===== src/rtl/fpu_req_arbiter_pkg.sv =====
// Shared types for the FP32 adder/subtracter request arbiter.
// Holds the FSM encoding and the operand bundle driven onto the datapath.
package fpu_arb_pkg;

    localparam int FP_W = 32;

    typedef enum logic [1:0] {
        IDLE = 2'd0,
        EXEC = 2'd1,
        RESP = 2'd2
    } arb_state_t;

    typedef struct packed {
        logic [FP_W-1:0] a;
        logic [FP_W-1:0] b;
        logic            sub;
    } fpu_op_t;

endpackage


===== src/rtl/fpu_req_arbiter_if.sv =====
// Bus between client engines, the arbiter and the shared FP32 datapath.
// Both channels use valid/ready: a transfer happens on any clock edge where valid and ready are both 1; valid never waits on ready.
interface fpu_req_arbiter_if #(
    parameter int NREQ = 2
);
    import fpu_arb_pkg::*;

    logic [NREQ-1:0]      req_valid;
    logic [NREQ-1:0]      req_ready;
    logic [NREQ*FP_W-1:0] req_a;
    logic [NREQ*FP_W-1:0] req_b;
    logic [NREQ-1:0]      req_sub;
    logic [NREQ-1:0]      rsp_valid;
    logic [NREQ-1:0]      rsp_ready;
    logic [FP_W-1:0]      rsp_data;
    logic                 rsp_zflag;
    logic [FP_W-1:0]      fpu_a;
    logic [FP_W-1:0]      fpu_b;
    logic                 fpu_sub;
    logic [FP_W-1:0]      fpu_out;
    logic                 fpu_zflag;

    modport master (
        output req_valid, req_a, req_b, req_sub, rsp_ready, fpu_out, fpu_zflag,
        input  req_ready, rsp_valid, rsp_data, rsp_zflag, fpu_a, fpu_b, fpu_sub
    );

    modport slave (
        input  req_valid, req_a, req_b, req_sub, rsp_ready, fpu_out, fpu_zflag,
        output req_ready, rsp_valid, rsp_data, rsp_zflag, fpu_a, fpu_b, fpu_sub
    );

endinterface


===== src/rtl/fpu_req_arbiter_rr_grant.sv =====
// Combinational round-robin select: first asserted request at or above i_ptr, wrapping modulo NREQ.
// Reusable by any shared-resource arbiter that keeps its own pointer register.
module rr_grant #(
    parameter int NREQ = 2,
    parameter int IDW  = $clog2(NREQ)
) (
    input  logic [NREQ-1:0] i_req,
    input  logic [IDW-1:0]  i_ptr,
    output logic [IDW-1:0]  o_gnt_idx,
    output logic            o_gnt_any
);

    logic [IDW:0] w_sum;

    // Walk offsets from farthest to nearest so the nearest hit is written last and wins.
    always_comb begin
        o_gnt_idx = '0;
        o_gnt_any = 1'b0;
        w_sum     = '0;
        for (int k = NREQ - 1; k >= 0; k--) begin
            w_sum = {1'b0, i_ptr} + (IDW+1)'(k);
            if (w_sum >= (IDW+1)'(NREQ)) begin
                w_sum = w_sum - (IDW+1)'(NREQ);
            end
            if (i_req[w_sum[IDW-1:0]]) begin
                o_gnt_idx = w_sum[IDW-1:0];
                o_gnt_any = 1'b1;
            end
        end
    end

endmodule


===== src/rtl/fpu_req_arbiter.sv =====
// Round-robin arbiter sharing one combinational FP32 add/sub datapath among NREQ clients.
// One operation in flight: grant in IDLE, hold operands FPU_LAT cycles in EXEC, return the result in RESP.
module fpu_req_arbiter
    import fpu_arb_pkg::*;
#(
    parameter int NREQ    = 2,
    parameter int FPU_LAT = 1,
    parameter int IDW     = $clog2(NREQ)
) (
    input  logic                 clk,
    input  logic                 rst,
    fpu_req_arbiter_if.slave     bus,
    output arb_state_t           o_state,
    output logic [IDW-1:0]       o_owner
);

    localparam int CNT_W = 4;
    localparam logic [CNT_W-1:0] LAT_INIT = CNT_W'(FPU_LAT - 1);

    arb_state_t        r_state;
    logic [IDW-1:0]    r_ptr;
    logic [IDW-1:0]    r_owner;
    logic [CNT_W-1:0]  r_lat_cnt;
    fpu_op_t           r_op;
    logic [FP_W-1:0]   r_rsp_data;
    logic              r_rsp_zflag;

    arb_state_t        w_state_nxt;
    logic [IDW-1:0]    w_ptr_nxt;
    logic [IDW-1:0]    w_owner_nxt;
    logic [CNT_W-1:0]  w_lat_cnt_nxt;
    fpu_op_t           w_op_nxt;
    logic [FP_W-1:0]   w_rsp_data_nxt;
    logic              w_rsp_zflag_nxt;
    logic [NREQ-1:0]   w_req_ready;
    logic [NREQ-1:0]   w_rsp_valid;

    logic [IDW-1:0]    w_gnt_idx;
    logic              w_gnt_any;
    fpu_op_t           w_req_op;

    rr_grant #(
        .NREQ (NREQ),
        .IDW  (IDW)
    ) u_rr_grant (
        .i_req     (bus.req_valid),
        .i_ptr     (r_ptr),
        .o_gnt_idx (w_gnt_idx),
        .o_gnt_any (w_gnt_any)
    );

    always_comb begin
        w_req_op.a   = bus.req_a[int'(w_gnt_idx)*FP_W +: FP_W];
        w_req_op.b   = bus.req_b[int'(w_gnt_idx)*FP_W +: FP_W];
        w_req_op.sub = bus.req_sub[w_gnt_idx];
    end

    always_comb begin
        w_state_nxt     = r_state;
        w_ptr_nxt       = r_ptr;
        w_owner_nxt     = r_owner;
        w_lat_cnt_nxt   = r_lat_cnt;
        w_op_nxt        = r_op;
        w_rsp_data_nxt  = r_rsp_data;
        w_rsp_zflag_nxt = r_rsp_zflag;
        w_req_ready     = '0;
        w_rsp_valid     = '0;

        case (r_state)
            IDLE: begin
                // A grant is always accepted, so grant and handshake coincide.
                if (w_gnt_any) begin
                    w_req_ready[w_gnt_idx] = 1'b1;
                    w_op_nxt               = w_req_op;
                    w_owner_nxt            = w_gnt_idx;
                    w_ptr_nxt              = (w_gnt_idx == IDW'(NREQ - 1)) ? '0 : w_gnt_idx + 1'b1;
                    w_lat_cnt_nxt          = LAT_INIT;
                    w_state_nxt            = EXEC;
                end
            end
            EXEC: begin
                if (r_lat_cnt != '0) begin
                    w_lat_cnt_nxt = r_lat_cnt - 1'b1;
                end else begin
                    w_rsp_data_nxt  = bus.fpu_out;
                    w_rsp_zflag_nxt = bus.fpu_zflag;
                    w_state_nxt     = RESP;
                end
            end
            RESP: begin
                w_rsp_valid[r_owner] = 1'b1;
                if (bus.rsp_ready[r_owner]) begin
                    w_state_nxt = IDLE;
                end
            end
            default: begin
                w_state_nxt = IDLE;
            end
        endcase
    end

    always_ff @(posedge clk) begin
        if (rst) begin
            r_state     <= IDLE;
            r_ptr       <= '0;
            r_owner     <= '0;
            r_lat_cnt   <= '0;
            r_op        <= '0;
            r_rsp_data  <= '0;
            r_rsp_zflag <= 1'b0;
        end else begin
            r_state     <= w_state_nxt;
            r_ptr       <= w_ptr_nxt;
            r_owner     <= w_owner_nxt;
            r_lat_cnt   <= w_lat_cnt_nxt;
            r_op        <= w_op_nxt;
            r_rsp_data  <= w_rsp_data_nxt;
            r_rsp_zflag <= w_rsp_zflag_nxt;
        end
    end

    // Handshake strobes are masked during reset so no transfer can slip through an aborting cycle.
    assign bus.req_ready = rst ? '0 : w_req_ready;
    assign bus.rsp_valid = rst ? '0 : w_rsp_valid;
    assign bus.rsp_data  = r_rsp_data;
    assign bus.rsp_zflag = r_rsp_zflag;
    assign bus.fpu_a     = r_op.a;
    assign bus.fpu_b     = r_op.b;
    assign bus.fpu_sub   = r_op.sub;

    assign o_state = r_state;
    assign o_owner = r_owner;

endmodule


===== src/flat_wrapper.sv =====
// flat-port wrapper written by rule: the top's interface ports become plain ports
module fpu_req_arbiter_flat import fpu_arb_pkg::*;
#(
    parameter int NREQ    = 2,
    parameter int FPU_LAT = 1,
    parameter int IDW     = $clog2(NREQ)
)
  (clk, rst, o_state, o_owner, bus_req_valid, bus_req_a, bus_req_b, bus_req_sub, bus_rsp_ready, bus_fpu_out, bus_fpu_zflag, bus_req_ready, bus_rsp_valid, bus_rsp_data, bus_rsp_zflag, bus_fpu_a, bus_fpu_b, bus_fpu_sub);
  fpu_req_arbiter_if #(.NREQ(NREQ)) bus_i ();
  input  logic clk;
  input  logic rst;
  output arb_state_t o_state;
  output logic [IDW-1:0] o_owner;
  input wire logic [$bits(bus_i.req_valid)-1:0] bus_req_valid;
  input wire logic [$bits(bus_i.req_a)-1:0] bus_req_a;
  input wire logic [$bits(bus_i.req_b)-1:0] bus_req_b;
  input wire logic [$bits(bus_i.req_sub)-1:0] bus_req_sub;
  input wire logic [$bits(bus_i.rsp_ready)-1:0] bus_rsp_ready;
  input wire logic [$bits(bus_i.fpu_out)-1:0] bus_fpu_out;
  input wire logic [$bits(bus_i.fpu_zflag)-1:0] bus_fpu_zflag;
  output wire logic [$bits(bus_i.req_ready)-1:0] bus_req_ready;
  output wire logic [$bits(bus_i.rsp_valid)-1:0] bus_rsp_valid;
  output wire logic [$bits(bus_i.rsp_data)-1:0] bus_rsp_data;
  output wire logic [$bits(bus_i.rsp_zflag)-1:0] bus_rsp_zflag;
  output wire logic [$bits(bus_i.fpu_a)-1:0] bus_fpu_a;
  output wire logic [$bits(bus_i.fpu_b)-1:0] bus_fpu_b;
  output wire logic [$bits(bus_i.fpu_sub)-1:0] bus_fpu_sub;
  assign bus_i.req_valid = bus_req_valid;
  assign bus_i.req_a = bus_req_a;
  assign bus_i.req_b = bus_req_b;
  assign bus_i.req_sub = bus_req_sub;
  assign bus_i.rsp_ready = bus_rsp_ready;
  assign bus_i.fpu_out = bus_fpu_out;
  assign bus_i.fpu_zflag = bus_fpu_zflag;
  assign bus_req_ready = bus_i.req_ready;
  assign bus_rsp_valid = bus_i.rsp_valid;
  assign bus_rsp_data = bus_i.rsp_data;
  assign bus_rsp_zflag = bus_i.rsp_zflag;
  assign bus_fpu_a = bus_i.fpu_a;
  assign bus_fpu_b = bus_i.fpu_b;
  assign bus_fpu_sub = bus_i.fpu_sub;
  fpu_req_arbiter #(.NREQ(NREQ), .FPU_LAT(FPU_LAT), .IDW(IDW)) u_core (.clk(clk), .rst(rst), .bus(bus_i), .o_state(o_state), .o_owner(o_owner));
endmodule

===== config.mk =====
export PLATFORM = ihp-sg13g2
export DESIGN_NAME = fpu_req_arbiter_flat
export DESIGN_NICKNAME = d
export VERILOG_FILES = /design/src/rtl/fpu_req_arbiter_pkg.sv /design/src/rtl/fpu_req_arbiter_if.sv /design/src/rtl/fpu_req_arbiter_rr_grant.sv /design/src/rtl/fpu_req_arbiter.sv /design/src/flat_wrapper.sv
export SDC_FILE = /design/constraint.sdc
export NUM_CORES = 1
export LEC_CHECK = 0
export ABC_AREA = 0
export BUFFER_PORTS_ARGS = -buffer_cell sg13g2_buf_1
export CORE_AREA = 18 18 130 189
export DETAILED_ROUTE_END_ITERATION = 8
export DIE_AREA = 0 0 148 207
export GPL_TIMING_DRIVEN = 0
export PLACE_DENSITY = 0.83
export SETUP_SLACK_MARGIN = 0.1
export SLEW_MARGIN = 20
export SYNTH_ARGS = -nofsm -noshare
export SYNTH_HDL_FRONTEND = slang
export SYNTH_SLANG_ARGS = --single-unit

===== constraint.sdc =====
create_clock -name clk -period 1.15 [get_ports clk]
set_input_delay 0.23 -clock clk [delete_from_list [all_inputs] [get_ports clk]]
set_output_delay 0.23 -clock clk [all_outputs]
set_load 0.005 [all_outputs]

# --- Word-level counts from Yosys, hierarchy flattened ---
# Index checks and enable logic that the tools add are counted.
word_totals:
  in_bits: 169
  word_cells: 71
  register_bits: 106
  out_inout_bits: 105
classes:
  n_bitwise: 1
  reduce_logical: 9
  shift: 2
  magnitude_cmp: 8
  eq_ne: 6
  muxes: 31
  n_addsub: 5
op_table:
  columns: ["cell", "count"]
  rows:
  - ["$shiftx 64x7->32", 2]
  - ["$mux 1", 17]
  - ["$mux 2", 8]
  - ["$lt 1x2->1 const B", 4]
  - ["$mux 4", 2]
  - ["$pmux 4 s2", 1]
  - ["$pmux 2 s3", 1]
  - ["$reduce_and 3->1", 2]
  - ["$ne 2x1->1 const B", 2]
  - ["$ne 2x2->1 const B", 2]
  - ["$reduce_and 2->1", 2]
  - ["$reduce_bool 4->1", 1]
  - ["$sub 4x1->4 const B", 1]
  - ["$add 1x1->2 const B", 1]
  - ["$demux 1 s1", 2]
  - ["$eq 2x1->1 const B", 1]
  - ["$eq 2x2->1 const B", 1]
  - ["$ge 1x1->1 const B", 2]
  - ["$ge 1x2->1 const B", 1]
  - ["$ge 2x2->1 const B", 1]
  - ["$logic_and 1x1->1", 2]
  - ["$logic_not 2->1", 1]
  - ["$reduce_bool 2->1", 1]
  - ["$sub 1x1->1 const B", 2]
  - ["2 further kinds", 2]

# --- Depth between registers and ports, before layout ---
# Gate-level depths: netlist of the first run.
depth:
  word_depth: 14
  mapped_depth: 7
  mapped_depth_nobuf: 4

# --- Modules after synthesis ---
# From an unflattened synthesis of the first run, not the netlist that was laid out.
unflattened:
  hier_cells: 556
  hier_area_um2: 9552.8
by_module_without_submodules:
  columns: ["mod", "area_per_inst_um2", "cells_per_inst", "seq_area_each_um2", "instances"]
  rows:
  - ["fpu_req_arbiter", 9525.6, 553, 5192.8, 1]
  - ["rr_grant", 27.2, 3, 0.0, 1]

# --- Least setup slack after synthesis of the first run ---
# OpenSTA, ideal clock, no wires.
synth_path:
  kind: "register to output"
  from: "register u_core.r_state[1], in the netlist u_core.o_state[1]"
  to: "output bus_req_ready[1]"
  path_stages_with_launch: 4
  slack_ns: 0.075
  n_path_buf: 1
  required_time_ns: 0.920
  t_arrival_ns: 0.845
  cell_sequence: "dfrbpq_1 > or2_1 > nor4_2 > buf_8"
synth_via:
  elab_chain_cells: 3
synth_rtl:
  columns: ["item", "line", "rtl"]
  rows:
  - ["start: declaration", "fpu_req_arbiter.sv:20", "arb_state_t r_state;"]
  - ["start signal: assignment", "fpu_req_arbiter.sv:112", "r_state <= w_state_nxt;"]
  - ["$logic_not 2->1", "fpu_req_arbiter.sv:69", "case (r_state)"]
  - ["$mux 2", "fpu_req_arbiter.sv:69", null]
  - ["$mux 2", "fpu_req_arbiter.sv:123", "assign bus.req_ready = rst ? '0 : w_req_ready;"]
  - ["end: declaration", "flat_wrapper.sv:21", "output wire logic [$bits(bus_i.req_ready)-1:0] bus_req_ready;"]
# Every way passes these cells.

# --- Final worst setup path of the first run ---
layout_path:
  from: "register u_core.r_state[1], in the netlist u_core.o_state[1]"
  to: "register u_core.r_op, in the netlist u_core.bus.fpu_a[2]"
layout_via:
  elab_chain_cells: 2
layout_rtl:
  columns: ["item", "line", "rtl"]
  rows:
  - ["$logic_not 2->1", "fpu_req_arbiter.sv:69", null]
  - ["$reduce_and 2->1 (no line)", null, null]
  - ["end signal: assignment", "fpu_req_arbiter.sv:116", "r_op <= w_op_nxt;"]
  - ["end: declaration", "fpu_req_arbiter.sv:24", "fpu_op_t r_op;"]
# Every way passes these cells.
# A chain may end at the register's enable or synchronous reset.

==> results of run 1 <==
## worst max-delay path: stages (launching register included)
cell,delay [ns]
dfrbpq_2,0.20
or2_1,0.13
nor4_2,0.19
buf_1,0.12
buf_1,0.06
buf_1,0.07
buf_2,0.09
buf_8,0.09
buf_16,0.08
buf_16,0.07
nand2_2,0.06
nand2_2,0.03
## registers in the layout (all words and copies together) (netlist names)
signal                count
u_core.bus.fpu_a         32
u_core.bus.fpu_b         32
u_core.bus.fpu_sub        1
u_core.bus.rsp_data      32
u_core.bus.rsp_zflag      1
u_core.o_owner            1
u_core.o_state            2
u_core.r_lat_cnt          4
u_core.r_ptr              1
## placed cells by master, fill, tap and decap left out, types with 3 or more instances in the layout
master / netlist / routed
nand3_1: 5 / 5
a21oi_2: 1 / 51
buf_2: 10 / 24
nor4_2: 2 / 3
buf_1: 11 / 317
or2_1: 6 / 6
buf_4: 4 / 6
nand2_1: 165 / 55
dfrbpq_2: 0 / 4
buf_16: 0 / 38
dfrbpq_1: 106 / 102
inv_1: 3 / 9
a21oi_1: 65 / 15
buf_8: 11 / 33
nand2_2: 9 / 119
a22oi_1: 65 / 65
tiehi: 1 / 106
## metrics by stage
stage | setup WS [ns] | instance area, um2 | setup TNS (ns) | util | cells
finish | -0.164 | 14800 | -4.93 | 0.781 | 977
global route | -0.267 | 14800 | -12.35 | 0.781 | 977
CTS | -0.121 | 13800 | -1.12 | 0.728 | 957
detailed placement | -0.455 | 11600 | -18.80 | 0.615 | 893
global placement | -0.182 | 11400 | -4.24 | 0.602 | 861
floorplan | 0.0893 | 9440 | 0 | - | 589
## layout make-up
cell class / instances / area share
multi-input cells: 338 / 0.248
clock inverters: 6 / 0.00221
plain buffers: 36 / 0.0541
flip-flops and latches: 106 / 0.351
inverters: 3 / 0.00110
tie cells: 106 / 0.0520
repair buffers: 356 / 0.236
clock buffers: 26 / 0.0551
## kinds of logic after synthesis
| family | count (synthesis) |
|---|---|
| AND/OR/NAND/NOR | 203 |
| buffers and inverters | 39 |
| AO/OA/AOI/OAI | 134 |
| other | 1 |
| flip-flops | 106 |
| multiplexers | 1 |
## timing repair
action                                  in CTS  in global routing
gates resized for setup                    165                153
setup buffers                               32                 20
endpoints found under the setup margin     106                110
pin swaps                                   69                 68
gates cloned                                 0                  0
## how the worst max path moves through the flow
stage,to,slack [ns],cells after the start
after CTS,bus_req_ready[1],-0.12,5
after floorplan,bus_req_ready[1],0.09,3
after global placement,u_core.bus.fpu_b[22]$_SDFFE_PP0P_,-0.18,6
after detailed placement,u_core.bus.fpu_a[0]$_SDFFE_PP0P_,-0.46,7
after global routing,u_core.bus.fpu_b[8]$_SDFFE_PP0P_,-0.27,11
final,u_core.bus.fpu_a[2]$_SDFFE_PP0P_,-0.16,11
## metal layers
metal   vias up  GRT usage  wire length (um)
Metal1     2629          -                 -
Metal2     2485      0.310             15700
Metal3      338      0.170             12400
Metal4        2    0.00543              2460
Metal5        -          0                 7
## where the power goes
| group | total (mW) | switching, mW | internal [mW] |
|---|---|---|---|
| sequential | 5.59 | 0.136 | 5.45 |
| clock | 3.31 | 1.12 | 2.19 |
| combinational | 1.95 | 0.919 | 1.03 |
| total | 10.8 | 2.18 | 8.67 |
==> metrics list, run 1 <==
- After layout, the design draws a total of between 10 and 15 mW.
* Initial antenna violation count: 0
* Static Leak: 402 nW
- The tree is rooted in a buf_8.
- Routability-driven placement congestion ratio: 0.615
- In this run the tool buffered the top-level ports with about 270 buffer cells.
- The area growth from synthesis to layout is 70.7%.
- Hold depth: 3
- # nets final: about 1.1k
- TritonCTS built the clock tree.
* Maximum number of pins on one net before global-route repair: 17
- Status: finished, violations left
- In this run, post-CTS hold repair placed 0 buffers.
- Clock period minus final worst setup slack: 1.31 ns
- Of the total synthesized cell area, the portion taken by XOR and XNOR cells is 0.
- The clock reaches the later pin of the worst-skew pair after 0.30 ns.
- Most instantiated cells after synthesis: nand2_1 (165), dfrbpq_1 (106), a21oi_1 (65), a22oi_1 (65)
- For this run, the register share of the synthesized area comes to 0.599.
- Kind of critical path: reg2reg
- Global route total overflow: 0
- Unrepaired setup endpoints after global routing: yes
* Peak fanout along the critical path: 8
* Cells on worst reg2reg path: 11
- In the final layout, the share of cells above drive strength 1 is 0.290.
- The count of final max-slew check failures was 0.
* Reported max-cap violation count: 0
* Worst clock skew: 0.00757 ns
* Measured slew at the worst slew-check pin: between 0.3 and 0.4 ns
- Cell taking the most area after synthesis: dfrbpq_1
* Final wirelength: 30.5 mm
- Clock tree synthesis inserted a total of 17 buffers.
* Multi-input gate area: 0.00367 mm2
- Via count of the first global-routing pass: 5,023
- Number of well taps: 0
* Antenna cell count: 0
* Via Count: 5,454
- Type of the worst min-delay path: in2reg
- In this run the remaining antenna-violating nets after routing total 0.
- Counting flops and latches in the post-synthesis netlist gives 106.
- Registers take 0.00520 mm2.
* Die width: between 100 and 150 um
- STA classifies the critical path endpoint as a flop.
- By area, the combinational part of the netlist is dominated by simple AND/OR/NAND/NOR gates.
- Timing would allow up to about 760 MHz.
* Most instantiated flip-flop cell in the synthesis netlist: dfrbpq_1
- Crit start category: flop
- After synthesis, the netlist uses 28 different library cells.
- Depth of the CTS H-tree: 4
- Count of routing violations after the opening detailed-route iteration: approximately 440
* Slack of the worst reg-to-reg path: -0.16 ns
- In this run the critical register-to-register path is captured at u_core.bus.fpu_a[2]$_SDFFE_PP0P_.
* Std-Cell Core Area: 0.0189 mm2
- A synthesized cell averages 17.9 um2.
* Number of vias per cell: 5.58
- Setup slack of the critical path after layout: -0.164 ns
* Final Hold Vio Count: 0
- Setup violations remaining at the end of the flow were counted as 68.
- Fin Hold WS: 0.0819 ns
- The fraction of the mapped netlist area in compound gates is 0.155.
* Final HPWL DP: 20.2 mm
- Initial Utilization: 0.458
* Critical path required time: 1.33 ns
- The clock passes through at most 2 buffers.
* Failing checks: max-fanout violations, negative setup slack
- Top-level port count: 274
- The mapped netlist covers 0.00867 mm2.
* Site Rows: 45
- The share of synthesized area in the top cell type comes to 0.599.
- Max-fanout violation count: 1
* Mux share of post-synthesis cell area: 0.00209
- Largest cells by area after synthesis: dfrbpq_1 (60%), nand2_1 (14%), a22oi_1 (8.1%), a21oi_1 (6.8%), buf_8 (3.0%)
- The worst hold path terminates at u_core.bus.fpu_a[14]$_SDFFE_PP0P_.
* Die Height: 207 um
- Number of DRC violations after detailed routing: 0
- For this run, the detailed router's first-pass iteration total came to 4.
- Of the total synthesized cell area, the portion taken by AND, OR, NAND and NOR gates is 0.185.
- Power spread over the standard cell area amounts to 733 mW/mm2.
* Post-route fraction of the period consumed by the critical path: 1.14
- Die Area: between 0.03 and 0.04 mm2
- For this run, the number of Yosys warnings is 1.
- Crit path DAT: 1.49 ns
- Wire length of the first global-routing pass: 38.7 mm
- In this run the most critical hold path is launched from bus_req_a[46].
- By instance count, the leading cell after synthesis is nand2_1.
* Worst vdd ir: about 8500 uV
- Tracing the worst setup path back leads to its startpoint at u_core.o_state[1]$_SDFFE_PP0P_.
* All-Layer GR Usage: 0.117
* Filler cells: 740
- After detailed routing, the average wire length per cell comes to 31.3 um.
- TritonCTS Sinks: 106
* Gate count of the mapped netlist: 484
- Clock edge transition at the registers on the reported setup and hold paths: 0.03 ns
- The startpoint identified for the worst register-to-register timing path is u_core.o_state[1]$_SDFFE_PP0P_.
* Headroom to the max-slew limit: 0.871
No activity file was read; power rests on OpenSTA's default activity.
==> inputs of run 2 (changes only) <==
Settings changed: BUFFER_PORTS_ARGS -buffer_cell sg13g2_buf_1 to -buffer_cell sg13g2_buf_2, CORE_AREA 18 18 130 189 to 18 18 140 203, DIE_AREA 0 0 148 207 to 0 0 158 221, PLACE_DENSITY 0.83 to 0.72.
==> run 2 against run 1 <==
Against the previous run: the run still ends with max-fanout violations, negative setup slack unresolved; worst setup slack better by 0.071 ns; register-to-register slack better by 0.07 ns; cell area is 3.9% higher; largest power group unchanged; highest routed layer is now Metal4.
==> metrics list, run 2 (synthesis results as in run 1) <==
- The run finished, with violations left.
* Total cell area at the placement stage: 0.0121 mm2 (+4.2%)
* Peak fanout along the critical path: 4 (-4)
- The clock edge transition at the registers on the reported setup and hold paths was 0.03 ns (about the same).
- The Metal4 wirelength from detailed routing came to 826 um (-66%).
- Seq pwr share: 0.508 (-0.007)
- The count of port buffers added during placement is 272 (unchanged).
- Area growth, synth to finish: 77.3%
- The cts-stage hold buffer count was 0 (unchanged).
- The overflow left after global routing is 0 (unchanged).
- The combined global-route utilization of all metal layers came to 0.101 (-0.0160).
- Crit path DAT: 1.41 ns (-0.08 ns)
* Final Hold Vio Count: 0 (unchanged)
* Post-route fraction of the period consumed by the critical path: 1.08 (-0.0618)
- Number of buffers added by the clock tree synthesis step: 17 (unchanged)
- Via count of the first global-routing pass: 5,123 (+2.0%)
* Detailed-routing wirelength on Metal2: 15.1 mm (-4.0%)
- The count of final max-slew check failures is 0 (unchanged).
- Maximum number of pins on one net before global-route repair: 17 (unchanged)
- Fraction of layout cells with a size suffix above 1: 0.517 (+0.227)
- The total Metal3 wirelength after detailed routing is 12.3 mm (-0.59%).
- Clock period minus final worst setup slack: 1.24 ns (-0.0711 ns)
- The worst setup path is launched from a flop.
- Worst vdd ir: 11,100 uV (+30%)
* Setup slack of the critical path after layout: -0.0927 ns (+0.0711 ns)
- Via Count: 5,051 (-7.4%)
- Worst skew pair latency: 0.30 ns (about the same)
- The internal power consumption is 8.87 mW (+2.3%).
- The tap cell instance count came to 0 (unchanged).
- Hold depth: 3 (unchanged)
* Die width: 158 um (+6.8%)
- Routability-driven placement congestion ratio: 0.600 (-2.4%)
- Switching part of the total: 0.193 (-0.00744)
* Wire length of the first global-routing pass: 38.6 mm (-0.35%)
- Clock tree from TritonCTS: done
- Depth of the CTS H-tree: 4 (unchanged)
- The maximum buffer depth of the clock tree was 2 (unchanged).
* Headroom to the max-slew limit: 0.898 (+0.0273)
* Antenna cell count: 0 (unchanged)
* Final HPWL DP: 20.9 mm (+3.4%)
- The post-detailed-route DRC marker count came to 0 (unchanged).
- Setup repair after global routing could not meet its margin everywhere.
- Kind of critical path: reg2reg
* Measured slew at the worst slew-check pin: 0.256 ns (-0.0684 ns)
* Die Height: 221 um (+6.8%)
* Max-fanout violation count: 1 (unchanged)
- The relative contribution of the clock network to total power is 0.302 (-0.003).
- The min-delay analysis places its worst path in the category in2reg.
- The post-route cell area is 0.0154 mm2 (+3.9%).
- The ratio of routed vias to standard cells came to 5.15 (-7.8%).
- Filler cells: 1,004 (+36%)
- The count of TritonRoute iterations in the first routing pass was 4 (unchanged).
- CTS root buf: buf_8
- The post-route antenna net violation count was 0 (unchanged).
* Std-Cell Core Area: 0.0220 mm2 (+16%)
* Relative contribution of combinational cells to total power: 0.190 (+0.010)
* Initial Utilization: 0.394 (-0.0642)
* Top-level port count: 274 (unchanged)
- Switching power: 2.12 mW (-2.4%)
- Final setup fails: 29 (-57%)
- STA classifies the critical path endpoint as a flop.
- Die Area: 0.0349 mm2 (+14%)
- The max-capacitance violation count came to 0 (unchanged).
- The number of DRC violations after detailed-routing iteration 0 is 225 (-49%).
- The number of antenna violations at the first check in global routing is 0 (unchanged).
- Power per unit of standard cell area: 715 mW/mm2 (-2.4%)
- Cells on worst reg2reg path: 12 (+1)
* Site Rows: 48 (+6.7%)
* # nets final: 1,137 (+0.35%)
- Critical path required time: 1.32 ns (about the same)
- Worst clock skew: 0.00676 ns (-0.000810 ns)
* Worst setup slack before clock tree synthesis: -0.421 ns (+0.0338 ns)
- Post-route setup TNS: -0.602 ns (+4.33 ns)
* Highest Clock Rate: 805 MHz (+5.7%)
- The final reports fail on max-fanout violations, negative setup slack.
- Routed len/inst: 28.7 um (-8.0%)
* Most frequent cells in the layout: buf_2 (283), tiehi (106), dfrbpq_1 (104), nand2_2 (88), nand2_1 (86)
* Static Leak: 574 nW (+43%)
* Final wirelength: 28.2 mm (-7.7%)
- The clock net sink count is 106 (unchanged).
- Commonest non-fill, non-tap cell in the layout: buf_2
run 2: final timing paths:
check                                       start  slack, ns                              endpoint
max                u_core.o_state[0]$_SDFFE_PP0P_      -0.09        u_core.o_state[1]$_SDFFE_PP0P_
min                                 bus_req_a[35]       0.09      u_core.bus.fpu_a[3]$_SDFFE_PP0P_
max reg2reg        u_core.o_state[0]$_SDFFE_PP0P_      -0.09        u_core.o_state[1]$_SDFFE_PP0P_
min reg2reg  u_core.bus.rsp_data[27]$_SDFFE_PP0P_       0.29  u_core.bus.rsp_data[27]$_SDFFE_PP0P_
run 2: timing repair:
item | in CTS | in global routing
setup buffers | 44 | 12
gates resized for setup | 141 | 137
pin swaps | 82 | 69
endpoints found under the setup margin | 105 | 105
run 2: stage by stage:
step / instances / utilization / hold slack (ns) / power, mW
floorplan: 589 / - / 0.279 / 6.17
global route: 981 / 0.698 / 0.0689 / 11.3
CTS: 969 / 0.647 / 0.0676 / 10.6
detailed placement: 893 / 0.551 / 0.286 / 6.89
global placement: 861 / 0.540 / 0.286 / 6.81
finish: 981 / 0.698 / 0.0899 / 11.0
run 2: cell type report:
type                    count  area [um2]  share of cell area
inverters                   3        16.3             0.00106
multi-input cells         338        3470               0.226
flip-flops and latches    106        5200               0.338
clock buffers              26         815              0.0530
tie cells                 106         769              0.0501
plain buffers              36         844              0.0549
clock inverters             6        32.7             0.00212
repair buffers            360        4230               0.275
run 2: power by group through the flow:
stage	registers (mW)	clock network [mW]	logic, mW
2_1_floorplan	5.61	0	0.566
3_3_place_gp	5.61	0	1.20
3_5_place_dp	5.62	0	1.26
4_1_cts	5.57	3.35	1.66
5_1_grt	5.61	3.48	2.24
6_report	5.58	3.32	2.09
run 2: critical path, stage by stage (launching register included):
cell and delay, ns:
dfrbpq_2 0.19, buf_2 0.08, buf_2 0.08, nand2b_2 0.12, buf_1 0.08, buf_1 0.07
buf_1 0.07, buf_1 0.07, buf_1 0.06, buf_1 0.06, buf_1 0.06, or2_1 0.11
a21oi_2 0.07
run 2: per-layer routing:
layer,track usage,part of all wire
Metal4,0,0.029
Metal3,0.159,0.44
Metal2,0.254,0.54
Metal5,0,0
